==> src/rtl/rs_issue_sched.sv <==
// Reservation-station issue scheduler: picks up to two ready entries per cycle
// in round-robin order, honouring ALU/MULT/LSQ unit limits and CDB slot usage.
module rs_issue_sched #(
  parameter int NUM_RS_ENTRIES = 16,
  parameter int MULT_LAT       = 4,
  localparam int IDX_W         = $clog2(NUM_RS_ENTRIES),
  localparam int CNT_W         = $clog2(MULT_LAT) + 1
) (
  input  logic                        clock,
  input  logic                        reset_n,
  input  logic [NUM_RS_ENTRIES-1:0]   entry_valid,
  input  logic [NUM_RS_ENTRIES-1:0]   entry_ready,
  input  logic [2*NUM_RS_ENTRIES-1:0] entry_fu,
  input  logic                        lsq_ready,
  input  logic                        issue_stall,
  input  logic                        flush,
  output logic [1:0]                  issue_valid,
  output logic [2*IDX_W-1:0]          issue_idx,
  output logic [3:0]                  issue_fu,
  output logic [NUM_RS_ENTRIES-1:0]   entry_clear,
  output logic                        mult_busy
);

  localparam logic [1:0] FU_ALU  = 2'd0;
  localparam logic [1:0] FU_MULT = 2'd1;
  localparam logic [1:0] FU_LSQ  = 2'd2;

  logic [IDX_W-1:0] rr_ptr;
  logic [CNT_W-1:0] mult_cnt;

  logic [NUM_RS_ENTRIES-1:0] grant;
  logic [IDX_W-1:0]          s_idx [2];
  logic [1:0]                s_fu  [2];
  logic [1:0]                n_grant;
  logic [1:0]                cap;
  logic                      mult_take;
  logic                      lsq_take;
  logic                      allow;
  logic [IDX_W-1:0]          last_idx;
  logic [IDX_W-1:0]          idx;
  logic [1:0]                fu;
  logic                      ok;

  // Reset gating here keeps every output at zero while reset_n is low.
  assign allow = reset_n && !issue_stall && !flush;

  always_comb begin
    grant     = '0;
    s_idx[0]  = '0;
    s_idx[1]  = '0;
    s_fu[0]   = '0;
    s_fu[1]   = '0;
    n_grant   = '0;
    mult_take = 1'b0;
    lsq_take  = 1'b0;
    last_idx  = rr_ptr;
    idx       = '0;
    fu        = '0;
    ok        = 1'b0;
    // A multiply leaving next cycle takes one of the two CDB slots.
    cap       = (mult_cnt == CNT_W'(1)) ? 2'd1 : 2'd2;
    for (int unsigned i = 0; i < NUM_RS_ENTRIES; i++) begin
      idx = rr_ptr + IDX_W'(i);
      fu  = entry_fu[{idx, 1'b0} +: 2];
      ok  = allow && entry_valid[idx] && entry_ready[idx] && (n_grant < cap);
      case (fu)
        FU_ALU:  ;
        FU_MULT: ok = ok && (mult_cnt <= CNT_W'(1)) && !mult_take;
        FU_LSQ:  ok = ok && lsq_ready && !lsq_take;
        default: ok = 1'b0;
      endcase
      if (ok) begin
        grant[idx] = 1'b1;
        if (n_grant == 2'd0) begin
          s_idx[0] = idx;
          s_fu[0]  = fu;
        end else begin
          s_idx[1] = idx;
          s_fu[1]  = fu;
        end
        n_grant   = n_grant + 2'd1;
        last_idx  = idx;
        mult_take = mult_take || (fu == FU_MULT);
        lsq_take  = lsq_take  || (fu == FU_LSQ);
      end
    end
  end

  assign issue_valid = {n_grant == 2'd2, n_grant != 2'd0};
  assign issue_idx   = {s_idx[1], s_idx[0]};
  assign issue_fu    = {s_fu[1], s_fu[0]};
  assign entry_clear = grant;
  assign mult_busy   = (mult_cnt != '0);

  always_ff @(posedge clock or negedge reset_n) begin
    if (!reset_n) begin
      rr_ptr   <= '0;
      mult_cnt <= '0;
    end else begin
      if (n_grant != 2'd0)
        rr_ptr <= last_idx + 1'b1;
      if (flush)
        mult_cnt <= '0;
      else if (mult_take)
        mult_cnt <= CNT_W'(MULT_LAT - 1);
      else if (mult_cnt != '0)
        mult_cnt <= mult_cnt - 1'b1;
    end
  end

endmodule

==> config.mk <==
export PLATFORM = asap7
export DESIGN_NAME = rs_issue_sched
export DESIGN_NICKNAME = d
export VERILOG_FILES = /design/src/rtl/rs_issue_sched.sv
export SDC_FILE = /design/constraint.sdc
export NUM_CORES = 1
export LEC_CHECK = 0
export ABC_AREA = 1
export BUFFER_PORTS_ARGS = -buffer_cell BUFx2_ASAP7_75t_R
export CAP_MARGIN = 20
export CORE_MARGIN = 1
export CORE_UTILIZATION = 55
export CORNER = TC
export DETAILED_ROUTE_END_ITERATION = 8
export GPL_TIMING_DRIVEN = 1
export PLACE_DENSITY = 0.78
export SLEW_MARGIN = 10
export SYNTH_ARGS = -nofsm -noshare
export SYNTH_HDL_FRONTEND = slang
export SYNTH_SLANG_ARGS = --single-unit
==> constraint.sdc <==
# times in ps, capacitances in fF
create_clock -name clock -period 2510 [get_ports clock]
set_input_delay 502 -clock clock [delete_from_list [all_inputs] [get_ports clock]]
set_output_delay 502 -clock clock [all_outputs]
set_load 2 [all_outputs]
==> metrics.md <==
| Metric | Value |
|---|---|
| DP Area | `200 µm²` |
| Clock latency on the worst-skew pair | `46 ps` |
| Slew Viols, Final | `0` |
| Layout cell share with drive strength beyond 1 | `0.375` |
| Std cell rows | `65` |
| Sink Count | `7` |
| Final nets | `2209` |
| Synth Area per Inst | `0.0967 µm²` |
| RePlAce Congestion | `0.672` |
| Post-synthesis adder-cell area fraction | `0.00118` |
| Via count | `18728` |
| Syn Std Cell Area | `173 µm²` |
| Hold buffers post-CTS | `0` |
| Asr flop ratio synth | `1.00` |
| Startpoint Class | `primary input` |
| Drt total wl | `5580 µm` |
| Setup violators final | `30` |
| Global-route usage over all layers | `0.164` |
| DRT Pass-1 Iters | `7` |
| Max_cap viols | `0` |
| M4 routed WL | `1080 µm` |
| # DRC | `0` |
| Die Y | `19.7 µm` |
| Worst slew pin tran | `292 ps` |
| Setup ws final | `-111 ps` |
| Cts bufs inserted | `3` |
| Crit path DAT | `2119 ps` |
| Initial Util | `0.558` |
| Crit-path most repeated cell | `OAI21x1` |
| Combinational family with the most area after synthesis | `compound AO/OA/AOI/OAI gates` |
| Largest net degree at the start of global routing | `108` |
| Core Footprint | `310 µm²` |
| Die ar. | `389 µm²` |
| Via count of the first global-routing pass | `16654` |
| GRT Residual Overflow | `0` |
| Clk slew on worst S/H paths | `12 ps` |
| Relative slew slack | `0.0860` |
| Post-synthesis compound-gate area fraction | `0.452` |
| Antenna cells | `0` |
| Post-route minimum period | `2621 ps` |
| Area Overhead vs Synth | `22.6%` |
| Slowest-stage cell, CP | `FAx1` |
| Final Hold Vio Count | `0` |
| RSZ-0062 raised after global routing | `yes` |
| Slowest Stage Delay on Critical Path | `58 ps` |
| Synth Instances | `1789` |
| Crit path capture type | `output pin` |
| M3 routed wirelength | `2760 µm` |
| Clk buf depth | `2` |
| Fmax | `0.382 GHz` |
| Seq/Total Area, Yosys | `0.0153` |
| Syn. warnings | `1` |
| WL per Instance | `2.46 µm` |
| Root Driver | `BUFx4` |
| Critical Path Fanout Max | `7` |
| Vias/cell | `8.26` |
| Most frequent cells in the layout | `BUFx3, INVx1, NOR2x1, AO21x1, NAND2x1` |
| Hold Crit Start | `mult_cnt[2]` |
| Worst Skew | `1.40 ps` |
| CTS tree | `done` |
| Top cell type's share of synthesized area | `0.123` |
| Top post-synthesis cells by area | `AO221x1, NOR2x1, NAND2x1, AO21x1, AOI21x1` |
| Failing checks | `setup timing` |
| CP Launch Point | `entry_fu[23]` |
| Buffers & Inverters on Critical Path | `10` |
| Total number of H-tree levels | `1` |
| Delay-heaviest family, CP | `simple AND/OR/NAND/NOR gates` |
| Die width | `19.7 µm` |
| Yosys cell types | `46` |
| First-pass GRT wire length | `8340 µm` |
| CP Data Required Time | `2008 ps` |
| M2 wire length | `1450 µm` |
| Post-synthesis xor/xnor area fraction | `0.00935` |
| Initial DRC count | `765` |
| Post-route ant nets | `0` |
| Run status | `finished, violations left` |
| Most common cell after layout, fill and taps aside | `BUFx3` |
| Top-level I/O count | `100` |
| Cell area after layout | `212 µm²` |
| Min-Delay Path Class | `register to register` |
| Post-synth top area cell | `AO221x1` |
| Hpwl dp | `4090 µm` |
| Port-buffer cells | `99` |
| FF+latch count, synth | `7` |
| Post-synthesis simple-gate area fraction | `0.396` |
| Final period utilization | `1.04` |
| Critical path class | `primary input to output pin` |
| Launching point of the worst reg2reg path | `rr_ptr[0]` |
| Primary FF master, synth | `DFFASRHQNx1` |
-- synthesized netlist by cell type (all sizes together), types with 3 or more instances --
| cell | number |
|---|---|
| AND2 | 146 |
| AND3 | 48 |
| AO21 | 182 |
| AO221 | 146 |
| AO32 | 23 |
| AOI21 | 118 |
| AOI211 | 5 |
| AOI22 | 5 |
| AOI221 | 3 |
| BUF | 126 |
| DFFASRHQN | 7 |
| INV | 254 |
| NAND2 | 208 |
| NAND3 | 46 |
| NOR2 | 237 |
| NOR3 | 5 |
| OA21 | 49 |
| OA211 | 27 |
| OAI21 | 113 |
| OR2 | 4 |
| OR3 | 13 |
| OR5 | 4 |
| XOR2 | 10 |
-- worst reg2reg max path, delay by kind of cell, from the launching register on --
family          cells  stage delay [ps]
compound gates     24              507
xor+xnor            3              110
fa+ha+maj           1               59
buf+inv            13              371
flops               1               77
simple gates       36              882
-- stage by stage --
stage | instances | setup WS [ps] | utilization | setup TNS (ps) | hold WS, ps
5_1_grt | 2268 | -163 | 0.684 | -4698 | 77.0
3_5_place_dp | 2189 | -121 | 0.644 | -3253 | 73.4
4_1_cts | 2245 | -49.3 | 0.673 | -1103 | 73.9
3_3_place_gp | 2189 | -64.4 | 0.644 | -1541 | 72.8
6_report | 2268 | -111 | 0.684 | -3121 | 74.7
2_1_floorplan | 1795 | -194 | - | -5308 | 68.3
-- final timing paths --
| path | depth (start not counted) | slack, ps | endpoint |
|---|---|---|---|
| setup / recovery | 72 | -111 | issue_fu[3] |
| hold / removal | 2 | 75 | mult_cnt[2] |
| setup reg to reg | 77 | 487 | rr_ptr[2] |
| hold reg to reg | 2 | 75 | mult_cnt[2] |
| max in group asynchronous | 2 | 2030 | mult_cnt[0] |
| min in group asynchronous | 2 | 465 | rr_ptr[1] |
-- per-layer routing --
layer	GRT usage	vias to the layer above	share of wire
M1	-	6860	-
M2	0.340	9315	0.26
M3	0.354	2176	0.49
M4	0.0566	357	0.19
M5	0.0395	20	0.049
M6	0	0	0.0027
M7	0.000146	-	0
-- cells by family after synthesis --
family / after synthesis
simple gates: 714
compound gates: 676
buf+inv: 380
xor+xnor: 10
flops: 7
fa+ha+maj: 1
other cells: 1
-- registers in the layout, summed over array words and instances, names as in the netlist --
register  count
mult_cnt      3
rr_ptr        4
-- final cells by class --
cell class	instances	area [µm²]
sequential	7	2.65
multi-input combinational	1401	151
inverter	254	11.8
fill	1450	97.8
tie	7	0.306
clock buffer	4	0.379
tap	130	3.79
timing repair buffer	465	42.2
-- timing repair --
item                       in CTS  in global routing
setup buffers                  52                 24
pin swaps                     107                 75
gates resized for setup       115                 33
setup endpoints to repair      30                 30
Power is not shown: default switching activity piles up to over one toggle a cycle in this logic, so the estimate is an artifact.
